This run uses the ASAP7 PDK with modified .lib files. The gates' delay, capacitance and power values were changed, so the results differ from those of the original ASAP7. The other PDK files (.lef, .gds, wire RC) are unchanged.

File: src/rtl/hazard_scoreboard.sv
// hazard_scoreboard
// Hazard and forwarding controller for the in-order pipeline. A shift chain
// of NUM_STAGES entries records the destination of every instruction from EX
// onward. Each decode read port gets a forward select (youngest writer wins)
// and a load-use hazard flag; any hazard on a live, unflushed decode
// instruction raises stall, which holds PC and IF/ID and pushes a bubble.
//
// Handshake: there is no valid/ready pair here. id_valid qualifies the decode
// inputs. An instruction is accepted into entry 1 on an edge only when
// id_valid=1, stall=0 and flush=0; otherwise entry 1 becomes a bubble and the
// decode stage is expected to hold its inputs while stall=1.
module hazard_scoreboard #(
   parameter int  REG_AW     = 5,
   parameter int  NUM_STAGES = 3,
   parameter int  NUM_RD     = 2,
   parameter int  LOAD_LAT   = 2,
   localparam int SELW       = $clog2(NUM_STAGES + 1)
) (
   input  logic                     clk,
   input  logic                     rst_n,
   input  logic                     id_valid,
   input  logic [NUM_RD-1:0]        id_rd_en,
   input  logic [NUM_RD*REG_AW-1:0] id_rs,
   input  logic                     id_we,
   input  logic [REG_AW-1:0]        id_wd,
   input  logic                     id_is_load,
   input  logic                     flush,
   output logic                     stall,
   output logic [NUM_RD*SELW-1:0]   fwd_sel,
   output logic [15:0]              stall_cnt
);

   // Scoreboard entries; index k is the instruction currently in stage k.
   logic              r_v  [1:NUM_STAGES];
   logic              r_we [1:NUM_STAGES];
   logic [REG_AW-1:0] r_wd [1:NUM_STAGES];
   logic              r_ld [1:NUM_STAGES];
   logic [15:0]       r_stall_cnt;

   logic [NUM_STAGES:1]    w_match [NUM_RD];
   logic [NUM_RD-1:0]      w_hazard;
   logic [NUM_RD*SELW-1:0] w_fwd_sel;
   logic                   w_stall;
   logic                   w_issue;

   // Per-port, per-stage match; register 0 and disabled ports never match.
   always_comb begin
      for (int p = 0; p < NUM_RD; p++) begin
         w_match[p] = '0;
         for (int k = 1; k <= NUM_STAGES; k++) begin
            w_match[p][k] = r_v[k] && r_we[k] && id_rd_en[p] &&
                            (r_wd[k] == id_rs[p*REG_AW +: REG_AW]) &&
                            (id_rs[p*REG_AW +: REG_AW] != '0);
         end
      end
   end

   // Youngest-writer priority: scan oldest to youngest so the last hit wins.
   always_comb begin
      w_fwd_sel = '0;
      w_hazard  = '0;
      for (int p = 0; p < NUM_RD; p++) begin
         for (int k = NUM_STAGES; k >= 1; k--) begin
            if (w_match[p][k]) begin
               w_fwd_sel[p*SELW +: SELW] = SELW'(k);
               w_hazard[p]               = r_ld[k] && (k < LOAD_LAT);
            end
         end
      end
   end

   // A squashed or empty decode slot never holds the PC.
   always_comb begin
      w_stall = id_valid && !flush && (|w_hazard);
      w_issue = id_valid && !w_stall && !flush;
   end

   // Shift chain: entry 1 takes the accepted decode instruction or a bubble.
   always_ff @(posedge clk) begin
      if (!rst_n) begin
         for (int k = 1; k <= NUM_STAGES; k++) begin
            r_v[k]  <= 1'b0;
            r_we[k] <= 1'b0;
            r_wd[k] <= '0;
            r_ld[k] <= 1'b0;
         end
      end else begin
         for (int k = NUM_STAGES; k >= 2; k--) begin
            r_v[k]  <= r_v[k-1];
            r_we[k] <= r_we[k-1];
            r_wd[k] <= r_wd[k-1];
            r_ld[k] <= r_ld[k-1];
         end
         r_v[1]  <= w_issue;
         r_we[1] <= w_issue && id_we;
         r_wd[1] <= id_wd;
         r_ld[1] <= w_issue && id_is_load;
      end
   end

   // Saturating count of cycles spent stalled.
   always_ff @(posedge clk) begin
      if (!rst_n) begin
         r_stall_cnt <= '0;
      end else if (w_stall && (r_stall_cnt != 16'hFFFF)) begin
         r_stall_cnt <= r_stall_cnt + 16'd1;
      end
   end

   assign stall     = w_stall;
   assign fwd_sel   = w_fwd_sel;
   assign stall_cnt = r_stall_cnt;

endmodule

File: config.mk
export PLATFORM = asap7
export DESIGN_NAME = hazard_scoreboard
export DESIGN_NICKNAME = d
export VERILOG_FILES = /design/src/rtl/hazard_scoreboard.sv
export SDC_FILE = /design/constraint.sdc
export NUM_CORES = 1
export LEC_CHECK = 0
export ABC_AREA = 1
export BUFFER_PORTS_ARGS = -buffer_cell BUFx2_ASAP7_75t_R
export CORE_UTILIZATION = 50
export CORNER = WC
export CTS_CLUSTER_DIAMETER = 40
export CTS_CLUSTER_SIZE = 16
export DETAILED_ROUTE_END_ITERATION = 16
export PLACE_DENSITY = 0.81
export SYNTH_ARGS = -nofsm -noshare
export SYNTH_HDL_FRONTEND = slang
export SYNTH_SLANG_ARGS = --single-unit
export WC_NLDM_LIB_FILES = /design/modified/asap7sc7p5t_AO_RVT_SS_nldm_211120.lib /design/modified/asap7sc7p5t_INVBUF_RVT_SS_nldm_220122.lib /design/modified/asap7sc7p5t_OA_RVT_SS_nldm_211120.lib /design/modified/asap7sc7p5t_SIMPLE_RVT_SS_nldm_211120.lib /design/modified/asap7sc7p5t_SEQ_RVT_SS_nldm_220123.lib
File: constraint.sdc
# times in ps, capacitances in fF
create_clock -name clk -period 390 [get_ports clk]
set_clock_uncertainty 10 [all_clocks]
set_input_delay 0 -clock clk [delete_from_list [all_inputs] [get_ports clk]]
set_output_delay 0 -clock clk [all_outputs]
set_load 0.5 [all_outputs]
File: asap7_excerpts/config.mk
# Excerpt of asap7/config.mk
# A value set with ?= is a default, which the design's own settings replace.
export DONT_USE_CELLS          = *x1p*_ASAP7* *xp*_ASAP7*
export DONT_USE_CELLS          += SDF* ICG*
export MIN_ROUTING_LAYER       ?= M2
export MIN_CLK_ROUTING_LAYER   ?= M4
export MAX_ROUTING_LAYER       ?= M7
File: asap7_excerpts/tech.lef
# Excerpt of asap7/lef/asap7_tech_1x_201209.lef
LAYER M1
  TYPE ROUTING ;
  DIRECTION VERTICAL ;
  PITCH 0.036 ;
  WIDTH 0.018 ;
END M1
LAYER M2
  TYPE ROUTING ;
  DIRECTION HORIZONTAL ;
  WIDTH 0.018 ;
  PITCH 0.045 0.036 ;
END M2
LAYER M3
  TYPE ROUTING ;
  DIRECTION VERTICAL ;
  PITCH 0.036 ;
  WIDTH 0.018 ;
END M3
LAYER M4
  TYPE ROUTING ;
  DIRECTION HORIZONTAL ;
  PITCH 0.048 ;
  WIDTH 0.024 ;
END M4
LAYER M5
  TYPE ROUTING ;
  DIRECTION VERTICAL ;
  PITCH 0.048 ;
  WIDTH 0.024 ;
END M5
LAYER M6
  TYPE ROUTING ;
  DIRECTION HORIZONTAL ;
  PITCH 0.064 ;
  WIDTH 0.032 ;
END M6
LAYER M7
  TYPE ROUTING ;
  DIRECTION VERTICAL ;
  PITCH 0.064 ;
  WIDTH 0.032 ;
  TYPE ROUTING ;
  DIRECTION VERTICAL ;
END M7
# Excerpt of asap7/lef/asap7sc7p5t_28_R_1x_220121a.lef
SITE asap7sc7p5t
  CLASS CORE ;
  SIZE 0.054 BY 0.270 ;
END asap7sc7p5t
File: asap7_excerpts/setRC.tcl
# Excerpt of asap7/setRC.tcl
# kohm/um and fF/um, for estimates until the routed wires are extracted.
set_layer_rc -layer M2 -resistance 4.62311E-02 -capacitance 1.84542E-01
set_layer_rc -layer M3 -resistance 3.63251E-02 -capacitance 1.53955E-01
set_layer_rc -layer M4 -resistance 2.03083E-02 -capacitance 1.89434E-01
set_layer_rc -layer M5 -resistance 1.93005E-02 -capacitance 1.71593E-01
set_layer_rc -layer M6 -resistance 1.18619E-02 -capacitance 1.76146E-01
set_layer_rc -layer M7 -resistance 1.25311E-02 -capacitance 1.47030E-01
set_wire_rc -signal -resistance 3.23151E-02 -capacitance 1.73323E-01
set_wire_rc -clock -resistance 5.13971E-02 -capacitance 1.44549E-01
File: asap7_excerpts/modified/cells.lib
/* Modified .lib (not the original ASAP7 values) */
/* Excerpt of the modified library that the flow read. Cells: for some kinds of gate, the type with
   the most total area after synthesis of the first run. Some cells of the worst setup path after
   layout of the first run are included. Some of that path's arcs have their delay table, with only
   the index points near the path's slews and loads. Of an arc's conditions, only those that set its
   delay on the path are kept. The other tables are samples, cut to their first index points. All
   files have the units and conditions of the first. Everything else is left out. */
/* /design/modified/asap7sc7p5t_AO_RVT_SS_nldm_211120.lib (modified) */
library (asap7sc7p5t_AO_RVT_SS_nldm_211120) {
  delay_model : table_lookup;
  capacitive_load_unit (1,ff);
  leakage_power_unit : "1pW";
  time_unit : "1ps";
  voltage_unit : "1V";
  nom_voltage : 0.63;
  lu_table_template (delay_template_7x7_x1) {
    variable_1 : input_net_transition;
    variable_2 : total_output_net_capacitance;
  }
  cell (AOI21x1_ASAP7_75t_R) {
    area : 0.11664;
    leakage_power () {
      value : 3744.15;
    }
    pin (Y) {
      direction : output;
      function : "(!A1 * !B) + (!A2 * !B)";
      timing () {
        related_pin : "A1";
        timing_sense : negative_unate;
        timing_type : combinational;
        cell_rise (delay_template_7x7_x1) {
          index_1 ("5, 10, 20");
          index_2 ("1.44, 2.88, 5.76");
          values ( \
            "12.888, 19.091, 31.3455", \
            "13.7424, 19.9683, 32.273", \
            "15.3479, 21.6302, 34.0074" \
          );
        }
      }
    }
    pin (A1) {
      direction : input;
      capacitance : 1.01916;
      rise_capacitance : 1.0106;
      fall_capacitance : 1.01916;
    }
    pin (A2) {
      direction : input;
      capacitance : 0.876498;
      rise_capacitance : 0.876498;
      fall_capacitance : 0.874272;
    }
    pin (B) {
      direction : input;
      capacitance : 1.05569;
      rise_capacitance : 1.05569;
      fall_capacitance : 1.0536;
    }
  }
}
/* /design/modified/asap7sc7p5t_INVBUF_RVT_SS_nldm_220122.lib (modified) */
library (asap7sc7p5t_INVBUF_RVT_SS_nldm_211120) {
  lu_table_template (delay_template_7x7_x1) {
    variable_1 : input_net_transition;
    variable_2 : total_output_net_capacitance;
  }
  cell (BUFx2_ASAP7_75t_R) {
    area : 0.0729;
    leakage_power () {
      value : 3526.63;
    }
    pin (Y) {
      direction : output;
      function : "A";
      timing () {
        related_pin : "A";
        timing_sense : positive_unate;
        timing_type : combinational;
        cell_rise (delay_template_7x7_x1) {
          index_1 ("5, 10, 20");
          index_2 ("1.44, 2.88");
          values ( \
            "13.912, 16.9317", \
            "14.9934, 18.0266", \
            "17.0413, 20.0471" \
          );
        }
      }
    }
    pin (A) {
      direction : input;
      capacitance : 0.69897;
      rise_capacitance : 0.69897;
      fall_capacitance : 0.698797;
    }
  }
  cell (INVx1_ASAP7_75t_R) {
    area : 0.04374;
    leakage_power () {
      value : 1004.16;
    }
    pin (Y) {
      direction : output;
      function : "!A";
      timing () {
        related_pin : "A";
        timing_sense : negative_unate;
        timing_type : combinational;
        cell_fall (delay_template_7x7_x1) {
          index_1 ("5, 10, 20");
          index_2 ("0.72, 1.44, 2.88");
          values ( \
            "4.37442, 6.28544, 10.0494", \
            "5.42079, 7.2765, 11.0762", \
            "7.1935, 9.32213, 13.0997" \
          );
        }
      }
    }
    pin (A) {
      direction : input;
      capacitance : 0.625067;
      rise_capacitance : 0.625067;
      fall_capacitance : 0.624361;
    }
  }
}
/* /design/modified/asap7sc7p5t_OA_RVT_SS_nldm_211120.lib (modified) */
library (asap7sc7p5t_OA_RVT_SS_nldm_211120) {
  lu_table_template (delay_template_7x7_x1) {
    variable_1 : input_net_transition;
    variable_2 : total_output_net_capacitance;
  }
  cell (OA21x2_ASAP7_75t_R) {
    area : 0.10206;
    leakage_power () {
      value : 3344.21;
    }
    pin (Y) {
      direction : output;
      function : "(A1 * B) + (A2 * B)";
      timing () {
        related_pin : "A1";
        timing_sense : positive_unate;
        timing_type : combinational;
        cell_rise (delay_template_7x7_x1) {
          index_1 ("5, 10");
          index_2 ("1.44, 2.88");
          values ( \
            "19.0243, 22.6797", \
            "19.9889, 23.6493" \
          );
        }
      }
    }
    pin (A1) {
      direction : input;
      capacitance : 0.687427;
      rise_capacitance : 0.681164;
      fall_capacitance : 0.687427;
    }
    pin (A2) {
      direction : input;
      capacitance : 0.727518;
      rise_capacitance : 0.727518;
      fall_capacitance : 0.726474;
    }
    pin (B) {
      direction : input;
      capacitance : 0.712355;
      rise_capacitance : 0.712355;
      fall_capacitance : 0.704233;
    }
  }
}
/* /design/modified/asap7sc7p5t_SIMPLE_RVT_SS_nldm_211120.lib (modified) */
library (asap7sc7p5t_SIMPLE_RVT_SS_nldm_211120) {
  lu_table_template (delay_template_7x7_x1) {
    variable_1 : input_net_transition;
    variable_2 : total_output_net_capacitance;
  }
  power_lut_template (power_template_7x7_x1) {
    variable_1 : input_transition_time;
    variable_2 : total_output_net_capacitance;
  }
  cell (AND2x2_ASAP7_75t_R) {
    area : 0.08748;
    leakage_power () {
      value : 2981.17;
    }
    pin (Y) {
      direction : output;
      function : "(A * B)";
      timing () {
        related_pin : "B";
        timing_sense : positive_unate;
        timing_type : combinational;
        cell_rise (delay_template_7x7_x1) {
          index_1 ("5, 10, 20, 40, 80");
          index_2 ("1.44, 2.88");
          values ( \
            "13.4386, 16.1671", \
            "14.2283, 16.9557", \
            "15.774, 18.4939", \
            "18.7942, 21.503", \
            "23.2169, 26.0057" \
          );
        }
      }
      internal_power () {
        related_pin : "B";
        rise_power (power_template_7x7_x1) {
          index_1 ("5, 10, 20");
          index_2 ("1.44, 2.88");
          values ( \
            "0.162452, 0.169531", \
            "0.160465, 0.167075", \
            "0.156311, 0.162432" \
          );
        }
      }
    }
    pin (A) {
      direction : input;
      capacitance : 0.680194;
      rise_capacitance : 0.680194;
      fall_capacitance : 0.664474;
    }
    pin (B) {
      direction : input;
      capacitance : 0.74539;
      rise_capacitance : 0.74463;
      fall_capacitance : 0.74539;
    }
  }
  cell (NAND2x1_ASAP7_75t_R) {
    area : 0.08748;
    leakage_power () {
      value : 1244.28;
    }
    pin (Y) {
      direction : output;
      function : "(!A) + (!B)";
      timing () {
        related_pin : "A";
        timing_sense : negative_unate;
        timing_type : combinational;
        cell_rise (delay_template_7x7_x1) {
          index_1 ("5, 10, 20");
          index_2 ("0.72, 1.44");
          values ( \
            "11.6241, 15.3099", \
            "12.9009, 16.6184", \
            "15.6481, 19.343" \
          );
        }
      }
    }
    pin (A) {
      direction : input;
      capacitance : 1.23936;
      rise_capacitance : 1.23936;
      fall_capacitance : 1.19584;
    }
    pin (B) {
      direction : input;
      capacitance : 1.23875;
      rise_capacitance : 1.23863;
      fall_capacitance : 1.23875;
    }
  }
  cell (NOR2x1_ASAP7_75t_R) {
    area : 0.08748;
    leakage_power () {
      value : 1636.56;
    }
    pin (Y) {
      direction : output;
      function : "(!A * !B)";
      timing () {
        related_pin : "A";
        timing_sense : negative_unate;
        timing_type : combinational;
        cell_rise (delay_template_7x7_x1) {
          index_1 ("5, 10");
          index_2 ("0.72, 1.44");
          values ( \
            "11.1558, 14.8758", \
            "12.4614, 16.2091" \
          );
        }
      }
    }
    pin (A) {
      direction : input;
      capacitance : 1.25047;
      rise_capacitance : 1.21441;
      fall_capacitance : 1.25047;
    }
    pin (B) {
      direction : input;
      capacitance : 1.27102;
      rise_capacitance : 1.27102;
      fall_capacitance : 1.26873;
    }
  }
  cell (XOR2x1_ASAP7_75t_R) {
    area : 0.17496;
    pin (Y) {
      direction : output;
      function : "(A * !B) + (!A * B)";
      timing () {
        related_pin : "A";
        timing_sense : positive_unate;
        timing_type : combinational;
        when : "!B";
        cell_rise (delay_template_7x7_x1) {
          index_1 ("40, 80, 160");
          index_2 ("0.72, 1.44, 2.88");
          values ( \
            "27.2356, 30.934, 38.0571", \
            "33.8407, 37.5295, 44.6198", \
            "43.0262, 46.7183, 53.7538" \
          );
        }
      }
    }
    pin (A) {
      direction : input;
      capacitance : 1.85801;
      rise_capacitance : 1.85801;
      fall_capacitance : 1.83648;
    }
    pin (B) {
      direction : input;
      capacitance : 1.86816;
      rise_capacitance : 1.86816;
      fall_capacitance : 1.80691;
    }
  }
  cell (XOR2x2_ASAP7_75t_R) {
    area : 0.16038;
    leakage_power () {
      value : 4344.82;
    }
    pin (Y) {
      direction : output;
      function : "(A * !B) + (!A * B)";
      internal_power () {
        related_pin : "B";
        when : "!A";
        rise_power (power_template_7x7_x1) {
          index_1 ("5, 10, 20");
          index_2 ("1.44, 2.88");
          values ( \
            "0.176887, 0.182297", \
            "0.175801, 0.180993", \
            "0.174333, 0.179319" \
          );
        }
      }
    }
    pin (A) {
      direction : input;
      capacitance : 1.11838;
      rise_capacitance : 1.03423;
      fall_capacitance : 1.11838;
    }
    pin (B) {
      direction : input;
      capacitance : 1.18953;
      rise_capacitance : 1.18953;
      fall_capacitance : 1.17896;
    }
  }
}
/* /design/modified/asap7sc7p5t_SEQ_RVT_SS_nldm_220123.lib (modified) */
library (asap7sc7p5t_SEQ_RVT_SS_nldm_220123) {
  lu_table_template (delay_template_7x7) {
    variable_1 : input_net_transition;
    variable_2 : total_output_net_capacitance;
  }
  power_lut_template (passive_power_template_7x1) {
    variable_1 : input_transition_time;
  }
  cell (DFFHQNx1_ASAP7_75t_R) {
    area : 0.2916;
    leakage_power () {
      value : 6327.96;
    }
    pin (QN) {
      direction : output;
      function : "IQN";
      timing () {
        related_pin : "CLK";
        timing_sense : non_unate;
        timing_type : rising_edge;
        cell_rise (delay_template_7x7) {
          index_1 ("40, 80");
          index_2 ("2.88, 5.76, 11.52, 23.04");
          values ( \
            "81.0584, 97.948, 128.347, 187.514", \
            "89.3488, 106.24, 136.632, 195.786" \
          );
        }
      }
    }
    pin (CLK) {
      direction : input;
      capacitance : 0.580629;
      rise_capacitance : 0.580537;
      fall_capacitance : 0.580629;
      internal_power () {
        when : "(!D * !QN)";
        fall_power (passive_power_template_7x1) {
          index_1 ("5, 10");
          values ( \
            "0.379094, 0.377327" \
          );
        }
      }
    }
    pin (D) {
      direction : input;
      capacitance : 0.682144;
      rise_capacitance : 0.682144;
      fall_capacitance : 0.674254;
    }
    ff (IQN,IQNN) {
      clocked_on : "CLK";
      next_state : "!D";
    }
  }
}
The following results are with the modified .lib, not the original.
; Word level (Yosys, flattened, before mapping)
; Memories as Yosys holds them, arrays and structs flattened.
; Index checks and enable logic that the tools add are counted.
[word_totals]
n_memories = 4
ram_bits = 24
wordCells = 80
latch_bits = 0
inputBits = 23
romBits = 0
output_inout_bits = 21
regBits = 16
[mem_list]
columns = name, depth, width, read_ports, rd_clocked_by_memory_dff, wr, line
row1 = r_wd, 3, 5, 3, 0, 3, 36  ; logic [REG_AW-1:0] r_wd [1:NUM_STAGES];
row2 = r_ld, 3, 1, 2, 0, 3, 37  ; logic r_ld [1:NUM_STAGES];
row3 = r_v, 3, 1, 3, 0, 3, 34  ; logic r_v [1:NUM_STAGES];
row4 = r_we, 3, 1, 3, 0, 3, 35  ; logic r_we [1:NUM_STAGES];
[op_classes]
n_bitwise = 12
n_eq_ne = 7
order_cmp = 0
add_sub_neg = 1
n_reduce_logical = 33
mux = 22
n_mul = 0
shift = 0
div = 0
[op_table]
columns = operator, count
row1 = $eq A5 B5 Y1, 6
row2 = $logic_and A1 B1 Y1, 28
row3 = $add A16 B1 Y16 const B, 1
row4 = $ne A16 B16 Y1 const B, 1
row5 = $mux W5, 3
row6 = $mux W1, 13
row7 = $mux W2, 6
row8 = $or A1 B1 Y1, 12
row9 = $reduce_bool A5 Y1, 2
row10 = $logic_not A1 Y1, 2
row11 = $reduce_or A2 Y1, 1

; Depth between registers and ports, before layout
; Gate-level depths: netlist of the first run.
[logic_depth]
word_depth = 12
ltp_mapped = 14
mapped_depth_nobuf = 12

; Worst setup path before layout of the first run
; No wires, ideal clock.
[synth_path]
path_kind = register to register
startpoint = reg, netlist name r_wd[0][7]
endpoint = reg r_stall_cnt[7], in the netlist stall_cnt[7]
required_time_ps = 359.1
arrival_time_ps = 258.3
setup_time_ps = 20.9
path_buffers = 1
synth_period_minus_slack_ps = 289.2
setup_slack_ps = 100.8
stages_incl_launch_ff = 12
cell_sequence = DFFHQNx1 > XOR2x1 > AND2x2 > AND2x2 > AND2x2 > INVx1 > AOI21x1 > AND3x4 > BUFx12f > AOI21x1 > INVx1 > AND2x4
[synth_rtl]
columns = item, line
row1 = "end signal, assigned", 106  ; r_stall_cnt <= r_stall_cnt + 16'd1;
row2 = "end, declared", 38  ; logic [15:0] r_stall_cnt;

; Use of the excerpt's cells after synthesis of the first run
[synth_cells_by_type]
columns = cell_type, count, area_um2
row1 = DFFHQNx1, 38, 11.081
row2 = AND2x2, 65, 5.686
row3 = XOR2x2, 18, 2.887
row4 = AOI21x1, 24, 2.799
row5 = INVx1, 51, 2.231
row6 = XOR2x1, 11, 1.925
row7 = NOR2x1, 7, 0.612
row8 = OA21x2, 5, 0.510
row9 = NAND2x1, 4, 0.350
row10 = BUFx2, 4, 0.292
row11 = other types (22), 80, 9.273
row12 = total, 307, 37.646

; Cell delays on the worst setup path of the routed design of the first run
; Extracted parasitics: loads include the wires, and delays are computed at the effective capacitance, not at the whole load.
[layout_launch]
path_kind = register to output
launch_clock_arrival_ps = 49.8
[layout_path_arcs]
columns = cell_type, arc, edges, wire_delay_in_ps, in_slew_ps, output_load_fF, cell_delay_ps
row1 = DFFHQNx1, CLK -> QN, rise -> rise, 0.0, 41.9, 6.91, 104.3
row2 = XOR2x1, A -> Y, rise -> rise, 0.4, 92.9, 1.47, 39.1
row3 = AND2x2, A -> Y, rise -> rise, 0.1, 32.4, 0.98, 16.1
row4 = AND2x2, B -> Y, rise -> rise, 0.1, 7.5, 0.72, 12.5
row5 = AND2x2, A -> Y, rise -> rise, 0.0, 6.4, 1.31, 13.5
row6 = INVx1, A -> Y, rise -> fall, 0.1, 8.4, 1.89, 8.1
row7 = AOI21x1, A1 -> Y, fall -> rise, 0.1, 12.1, 4.33, 26.2
row8 = AND2x2, B -> Y, rise -> rise, 0.3, 51.9, 0.84, 19.0
row9 = BUFx2, A -> Y, rise -> rise, 0.1, 7.3, 0.61, 12.7
[layout_path_end]
arrival_time_ps = 302.2
required_time_ps = 380.0
setup_slack_ps = 77.8

The following results are with the modified .lib, not the original.
==> impl_metrics.yaml, run 1 <==
global_route:
  use_m2_pct: 16.9
  grt_util_m4_pct: 2.09
  grt_pass1_wl_mm: 1.15
  grt_pass1_vias: 2710
  track_usage_pct: 7.85
  gr-total-overflow: 0
  busiest_layer: "M2"
  grt_max_degree: 16
  gr-usage-m3_pct: 16.2
floorplan:
  fp.coreArea_um2: 72.3
  initial_utilization_pct: 52.1
  fp.dieArea_um2: 114
  rows: 31
  die_h_um: 10.7
  dieWidth_um: 10.7
  num_io_pins: 44
timing:
  setup_viol_count_final: 0
  finalSetupTns_ps: 0
  rsz0062_at_grt: "false"
  finalCritPeriodShare_pct: 80.1
  fin_crit_ps: 312
  tightest_slew_ps: 166
  slew_headroom_pct: 48.0
  whs_ps: 4.04
  slew_violations: 0
  finalHoldViolations: 0
  max_freq_mhz: 3200
route:
  m2_length_um: 268
  routed_wl_um: 684
  dr_wl_m4_um: 49
  drcViolationCount: 0
  viasPerCell: 5.91
  m3_length_um: 335
  wl_per_cell_um: 1.50
  drt-initial-drc-count: 19
  vias: 2689
  dr.pass1.iters: 4
  ant_nets: 0
finish:
  antennaDiodeCount: 0
  instances_no_fill: 455
  final_cell_mix: "91 x BUFx2, 65 x AND2x2, 51 x INVx1"
  syn_to_final_growth_pct: 21.2
  final_nets: 415
  final_common_cell: "BUFx2"
  drive_gt1_share_pct: 54.2
status:
  status: "complete, no violations"
critical_path:
  crit_fanout: 5
  reg2reg_from: "r_wd[0][7]$_SDFF_PN0_"
  worst_path_max_delay_cell: "DFFHQNx1"
  required_ps: 380
  critPathLaunchType: "flop"
  path_class: "reg -> out"
  cp_common_cell: "AND2x2"
  cp-end-kind: "output pin"
  max_stage_delay_ps: 104
  crit_chain: "XOR2x1 > AND2x2 > AND2x2 > AND2x2 > INVx1 > AOI21x1 > AND2x2 > BUFx2"
  arrival_ps: 302
  setup.worst_path.start: "r_wd[0][7]$_SDFF_PN0_"
clocking:
  cts_inserted_buffers: 5
  cts.path.max_buffers: 2
  clkLatencyLatePin_ps: 51
  cts_tree: "done"
  root_buffer: "BUFx2"
  clock_sinks: 38
  cts_resized: 0
  h-tree-depth: 2
  clkTransAtPathRegs_ps: 42
placed_design:
  place_hpwl_um: 534
  gp_congestion: 0.579
  placedCellCount: 405
  io_buffers: 43
logic_synthesis:
  synth.avg_cell_area_um2: 0.123
  netlist_instances: 307
  synth_fp_nets: 330
  yosys.area.top_type_share_pct: 29.4
  ys_seq_area_share_pct: 29.4
  yosysWarnings: 4
  synth_area_leaders: "DFFHQNx1 29%, AND2x2 15%, XOR2x2 7.7%"
  synth_seq_cells: 38
  synthesis.area_um2: 37.6
  synthDominantAreaCellType: "DFFHQNx1"
  synth_cell_types: 32
hold_path:
  hp-start: "id_we"
  hold_path_class: "in -> reg"
pwr:
  p_leak_nw: 1020
  power.density_mw_per_mm2: 3680
  vdd_drop_max_uv: 1690
  power_w: 0.000168
flow_run:
  max_cap_violations: 0
-- sequential cells by signal, indices dropped and copies added (netlist names) --
name / count
r_wd: 15
r_v: 3
r_ld: 1
stall_cnt: 16
r_we: 3
-- logic make-up after synthesis --
group           share of synthesized area, %
flops                                   29.4
xor+xnor                                13.2
compound gates                          16.9
simple gates                            29.6
buf+inv                                 10.8
-- synth_stat cells --
cell type	instances
OA21x2	5
OAI21x1	1
AOI221x1	1
BUFx3	1
AOI21x1	24
AND3x1	21
XOR2x2	18
INVx2	10
AO21x1	3
BUFx2	4
XNOR2x2	1
INVx5	1
AOI22x1	5
AOI211x1	1
BUFx12f	1
INVx3	3
OAI22x1	1
AND4x2	1
AND2x4	6
INVx1	51
NOR2x1	7
AND3x4	2
AO31x2	5
DFFHQNx1	38
AND5x1	3
BUFx6f	2
NAND2x1	4
OA211x2	1
AND2x2	65
OA22x2	1
XOR2x1	11
AND4x1	9
-- per-stage QoR --
step                      area (um2)  utilization, %  setup slack (ps)
final                           45.6            63.1              77.8
after global routing            45.6            63.1              65.2
after CTS                       45.4            62.8              75.7
after detailed placement        41.7            57.7              85.8
after global placement          41.7            57.7              89.5
after floorplan                 37.6               -               101
-- critical path: cells and delay by family (launching register included) --
kind            cells  cell delay, ps
buf+inv             2              21
flops               1             104
compound gates      1              26
xor+xnor            1              39
simple gates        4              61
-- power by group --
part           switching (W)  leakage [nW]  internal, W
Combinational      0.0000164           803    0.0000184
Sequential        0.00000298           199    0.0000772
Clock              0.0000404          15.0    0.0000117
Total              0.0000599          1020     0.000107
-- worst paths after layout --
kind              slack, ps  cells after the start                    endpoint
setup / recovery         78                      8                       stall
hold / removal            4                      6          r_we[0][1]$_DFF_P_
setup reg to reg         81                     10   stall_cnt[0]$_SDFFE_PN0P_
hold reg to reg          49                      1  stall_cnt[15]$_SDFFE_PN0P_
-- per-layer routing --
layer	vias up	part of all wire, %
M1	1114	-
M2	1427	39
M3	118	49
M4	30	7.2
M5	0	4.5
M6	0	0
M7	-	0
-- repair_timing --
item	in CTS	in global routing
hold endpoints to repair	21	3
setup buffers	0	0
hold buffers	39	3
-- final cells by class --
cell class	instances	area (um2)
clock inverters	3	0.481
multi-input cells	196	22.5
well taps	62	1.81
flip-flops and latches	38	11.1
inverters	65	3.13
repair buffers	86	6.27
clock buffers	5	0.365
fillers	384	26.7
Power figures use the tool's default switching activity.
==> run 2, diff against run 1 <==
==> constraint.sdc (replaced) <==
# times in ps, capacitances in fF
create_clock -name clk -period 304 [get_ports clk]
set_clock_uncertainty 10 [all_clocks]
set_input_delay 0 -clock clk [delete_from_list [all_inputs] [get_ports clk]]
set_output_delay 0 -clock clk [all_outputs]
set_load 0.5 [all_outputs]
The following results are with the modified .lib, not the original.
==> impl_metrics.yaml, run 2 (synthesis results as in run 1) <==
clocking:
  cts.path.max_buffers: 2
  clkLatencyLatePin_ps: 51
  cts_inserted_buffers: 5
  cts_tree: "done"
  h-tree-depth: 2
  root_buffer: "BUFx2"
  clock_sinks: 38
  clkTransAtPathRegs_ps: 42
  cts_resized: 0
hold_path:
  hold_depth: 6
  hold_path_class: "in -> reg"
  hp-start: "id_wd[1]"
critical_path:
  setup.worst_path.start: "r_wd[0][7]$_SDFF_PN0_"
  cp-end-kind: "flop"
  max_stage_delay_ps: 76
  reg2reg_from: "r_wd[0][7]$_SDFF_PN0_"
  crit_chain: "BUFx3 > XOR2x1 > AND2x2 > AND2x2 > AND2x2 > INVx1 > AOI21x1 > BUFx6f > INVx1 > AND3x4 > AND2x2 > BUFx2"
  cp_common_cell: "AND2x2"
  cp.depth: 12
  path_class: "reg -> reg"
  worst-path-buf-inv: 5
  arrival_ps: 318
  cpLargestDelayFamily: "flip-flops"
  crit_fanout: 3
  required_ps: 331
  critPathLaunchType: "flop"
  worst_path_max_delay_cell: "DFFHQNx1"
  reg2regPathDepth: 12
floorplan:
  rows: 31
  die_h_um: 10.7
  initial_utilization_pct: 52.1
  fp.dieArea_um2: 114
  fp.coreArea_um2: 72.3
  dieWidth_um: 10.7
  num_io_pins: 44
timing:
  finalSetupTns_ps: 0
  slew_headroom_pct: 53.8
  slew_violations: 0
  finalHoldViolations: 0
  max_freq_mhz: 3440
  setup_slack_ps: 13.0
  finalCritPeriodShare_pct: 95.7
  fin_crit_ps: 291
  tightest_slew_ps: 148
  rsz0062_at_grt: "false"
  setup_viol_count_final: 0
route:
  routed_wl_um: 714
  ant_nets: 0
  wl_per_cell_um: 1.53
  drt-initial-drc-count: 32
  vias: 2778
  drcViolationCount: 0
  viasPerCell: 5.94
  dr.pass1.iters: 2
placed_design:
  io_buffers: 43
  gp_congestion: 0.578
  place_area_um2: 42.5
  place_hpwl_um: 535
  place_ws_ps: 10.5
finish:
  final_area_um2: 46.5
  final_common_cell: "BUFx2"
  drive_gt1_share_pct: 55.7
  final_cell_mix: "98 x BUFx2, 65 x AND2x2, 51 x INVx1"
  antennaDiodeCount: 0
  syn_to_final_growth_pct: 23.6
  largest_reg_flops: 16
  final_nets: 428
pwr:
  internal_power_w: 0.000139
  share_comb_of_total_power_pct: 22.2
  p_leak_nw: 1060
  power.density_mw_per_mm2: 4690
  swShare_pct: 35.9
  vdd_drop_max_uv: 1510
  pwr-share-clk_pct: 31.2
  p_sw_w: 0.0000783
  seq_power_share_pct: 46.5
status:
  status: "complete, no violations"
global_route:
  grt_pass1_wl_mm: 1.18
  track_usage_pct: 8.16
  grt_pass1_vias: 2670
  gr-total-overflow: 0
  grt_max_degree: 16
flow_run:
  max_cap_violations: 0
run 2: cell types whose count changed in the layout (fill, tap and decap cells not counted):
cell          change
INVx2             -1
CKINVDCx5p33      -1
INVx4             +1
BUFx6f            +1
INVx5             +1
BUFx2             +7
BUFx3             +5
run 2: what timing repair did:
item	4_1_cts	5_1_grt
hold buffers	40	1
endpoints found under the hold margin	21	1
endpoints found under the setup margin	1	1
setup buffers	3	1
pin swaps	0	1
run 2: layout make-up:
| type | count | area, um2 |
|---|---|---|
| fillers | 386 | 25.8 |
| multi-input cells | 196 | 22.5 |
| flip-flops and latches | 38 | 11.1 |
| repair buffers | 99 | 7.36 |
| inverters | 65 | 3.13 |
| well taps | 62 | 1.81 |
| clock buffers | 5 | 0.365 |
| clock inverters | 3 | 0.292 |
run 2: worst paths after layout:
kind / endpoint / slack, ps
max: r_we[0][1]$_DFF_P_ / 13
min: r_wd[0][6]$_SDFF_PN0_ / 1
max reg2reg: r_we[0][1]$_DFF_P_ / 13
min reg2reg: stall_cnt[15]$_SDFFE_PN0P_ / 49
run 2: metrics by stage:
| stage | util (%) | hold slack (ps) | cells | power, W |
|---|---|---|---|---|
| floorplan | - | -10.4 | 307 | 0.000138 |
| global placement | 58.8 | 3.70 | 415 | 0.000147 |
| detailed placement | 58.8 | 3.73 | 415 | 0.000147 |
| CTS | 64.1 | 0.303 | 466 | 0.000219 |
| global route | 64.4 | 0.785 | 468 | 0.000225 |
| finish | 64.4 | 1.48 | 468 | 0.000218 |
run 2: routing by layer:
layer | up-vias | routed length (um) | global-route usage (%)
M4 | 31 | 66 | 1.95
M7 | - | 0 | 0
M3 | 146 | 351 | 16.7
M5 | 0 | 34 | 3.26
M1 | 1140 | - | -
M2 | 1461 | 262 | 17.7
M6 | 0 | 0 | 0
run 2: tightest hold or removal path, cell delays in order:
cell and delay (ps):
BUFx2 13, BUFx2 14, BUFx2 14, BUFx2 14, AND2x2 12, BUFx2 15
run 2: power groups by stage:
stage | sequential [W] | clock, W | combinational, W
5_1_grt | 0.000102 | 0.0000727 | 0.0000505
3_5_place_dp | 0.000106 | 0 | 0.0000411
3_3_place_gp | 0.000106 | 0 | 0.0000408
6_report | 0.000101 | 0.0000682 | 0.0000485
2_1_floorplan | 0.000107 | 0 | 0.0000313
4_1_cts | 0.000101 | 0.0000692 | 0.0000481
==> run 3, diff against run 2 <==
--- a/config.mk
+++ b/config.mk
@@ -7,12 +7,13 @@
 export LEC_CHECK = 0
 export ABC_AREA = 1
 export BUFFER_PORTS_ARGS = -buffer_cell BUFx2_ASAP7_75t_R
-export CORE_UTILIZATION = 50
+export CORE_UTILIZATION = 55
 export CORNER = WC
+export CTS_BUF_LIST = BUFx8_ASAP7_75t_R
 export CTS_CLUSTER_DIAMETER = 40
 export CTS_CLUSTER_SIZE = 16
 export DETAILED_ROUTE_END_ITERATION = 16
-export PLACE_DENSITY = 0.81
+export PLACE_DENSITY = 0.87
 export SYNTH_ARGS = -nofsm -noshare
 export SYNTH_HDL_FRONTEND = slang
 export SYNTH_SLANG_ARGS = --single-unit
The following results are with the modified .lib, not the original.
==> impl_metrics.yaml, run 3 (synthesis results as in run 1) <==
status:
  status: "complete, no violations"
timing:
  finalSetupTns_ps: 0
  finalHoldViolations: 0
  slew_violations: 0
  max_freq_mhz: 3410
  fin_crit_ps: 293
  finalCritPeriodShare_pct: 96.4
  slew_headroom_pct: 56.1
  setup_viol_count_final: 0
  rsz0062_at_grt: "false"
  tightest_slew_ps: 140
  setup_slack_ps: 10.9
route:
  vias: 2702
  wl_per_cell_um: 1.50
  dr.pass1.iters: 2
  ant_nets: 0
  dr_wl_m4_um: 45
  drcViolationCount: 0
  top_layer: "M5"
  viasPerCell: 6.07
  drt-initial-drc-count: 35
  m2_length_um: 273
  m3_length_um: 316
  routed_wl_um: 667
pwr:
  swShare_pct: 32.8
  share_comb_of_total_power_pct: 18.4
  pwr-share-clk_pct: 38.4
  p_leak_nw: 1030
  internal_power_w: 0.000160
  seq_power_share_pct: 43.2
  vdd_drop_max_uv: 2690
  power.density_mw_per_mm2: 5300
  p_sw_w: 0.0000789
finish:
  multi_input_area_um2: 22.5
  seq_area_um2: 11.1
  drive_gt1_share_pct: 53.2
  antennaDiodeCount: 0
  final_nets: 407
  syn_to_final_growth_pct: 20.4
  final_common_cell: "BUFx2"
  largest_reg_flops: 16
  n_fill_cell: 331
  final_cell_mix: "77 x BUFx2, 65 x AND2x2, 51 x INVx1"
floorplan:
  rows: 30
  die_h_um: 10.3
  initial_utilization_pct: 56.6
  num_io_pins: 44
  fp.coreArea_um2: 66.5
  fp.dieArea_um2: 106
  dieWidth_um: 10.3
critical_path:
  path_class: "reg -> out"
  rrSetupSlack_ps: 12
  crit_fanout: 4
  crit_chain: "BUFx2 > INVx1 > AOI22x1 > AND4x1 > AND2x2 > INVx1 > AOI21x1 > AND2x2 > BUFx2"
  cp-end-kind: "output pin"
  arrival_ps: 283
  reg2regPathDepth: 10
  reg2reg_from: "r_wd[0][6]$_SDFF_PN0_"
  worstReg2RegEnd: "stall_cnt[14]$_SDFFE_PN0P_"
  required_ps: 294
  crit_path_end: "stall"
  max_stage_delay_ps: 87
  critPathLaunchType: "flop"
  setup.worst_path.start: "r_wd[0][6]$_SDFF_PN0_"
  worst_path_max_delay_cell: "DFFHQNx1"
clocking:
  cts.path.max_buffers: 2
  root_buffer: "BUFx8"
  cts_tree: "done"
  cts_resized: 0
  cts_setup_buffers: 0
  clkTransAtPathRegs_ps: 17
  h-tree-depth: 2
  clock_sinks: 38
  clkLatencyLatePin_ps: 40
  cts_inserted_buffers: 5
flow_run:
  max_cap_violations: 0
placed_design:
  place_ws_ps: 11.7
  place_hpwl_um: 524
  io_buffers: 43
  gp_congestion: 0.582
global_route:
  track_usage_pct: 7.96
  grt_max_degree: 16
  grt_pass1_wl_mm: 1.13
  grt_pass1_vias: 2619
  gr-total-overflow: 0
hold_path:
  hold_path_class: "in -> reg"
==> run 3: through the flow <==
stage	util, %	cells	hold slack [ps]	cell area, um2	power [W]
2_1_floorplan	-	307	-10.4	37.6	0.000138
3_3_place_gp	63.8	413	3.64	42.4	0.000147
3_5_place_dp	63.8	413	3.65	42.4	0.000147
4_1_cts	68.2	445	1.91	45.3	0.000241
5_1_grt	68.2	445	3.28	45.3	0.000246
6_report	68.2	445	1.65	45.3	0.000240
==> run 3: worst min path at each step <==
| stage | to | from | depth (start not counted) |
|---|---|---|---|
| global route | r_v[0][1]$_DFF_P_ | id_valid | 3 |
| global placement | r_wd[0][8]$_SDFF_PN0_ | id_wd[3] | 2 |
| finish | r_v[0][1]$_DFF_P_ | id_valid | 3 |
| detailed placement | r_wd[0][8]$_SDFF_PN0_ | id_wd[3] | 2 |
| floorplan | r_wd[0][5]$_SDFF_PN0_ | id_wd[0] | 1 |
| CTS | r_v[0][1]$_DFF_P_ | id_valid | 3 |
==> run 3: layout make-up <==
type / instances / area share [%]
Inverter: 65 / 6.92
Sequential cell: 38 / 24.4
Timing Repair Buffer: 78 / 12.6
Multi-Input combinational cell: 196 / 49.6
Clock buffer: 5 / 1.93
Clock inverter: 3 / 0.643
Tap cell: 60 / 3.86
==> run 3: power by group through the flow <==
stage / Combinational, W / Sequential, W / Clock [W]
6_report: 0.0000443 / 0.000104 / 0.0000922
5_1_grt: 0.0000461 / 0.000104 / 0.0000961
4_1_cts: 0.0000443 / 0.000104 / 0.0000923
3_5_place_dp: 0.0000408 / 0.000106 / 0
3_3_place_gp: 0.0000404 / 0.000106 / 0
2_1_floorplan: 0.0000313 / 0.000107 / 0
==> run 3: what timing repair did <==
action / in CTS / in global routing
setup endpoints to repair: 0 / 0
endpoints found under the hold margin: 15 / 0
hold buffers: 24 / 0
==> run 3: per-layer routing <==
layer	vias to the layer above	GRT usage, %
M1	1104	-
M2	1446	18.2
M3	121	15.5
M4	31	1.95
M5	0	3.19
M6	0	0
M7	-	0
==> run 3: worst max-delay path: cells and delay by family, from the launching register on <==
family / cells / cell delay (ps)
AO/OA/AOI/OAI: 2 / 41
buffers and inverters: 4 / 57
flip-flops: 1 / 87
AND/OR/NAND/NOR: 3 / 56
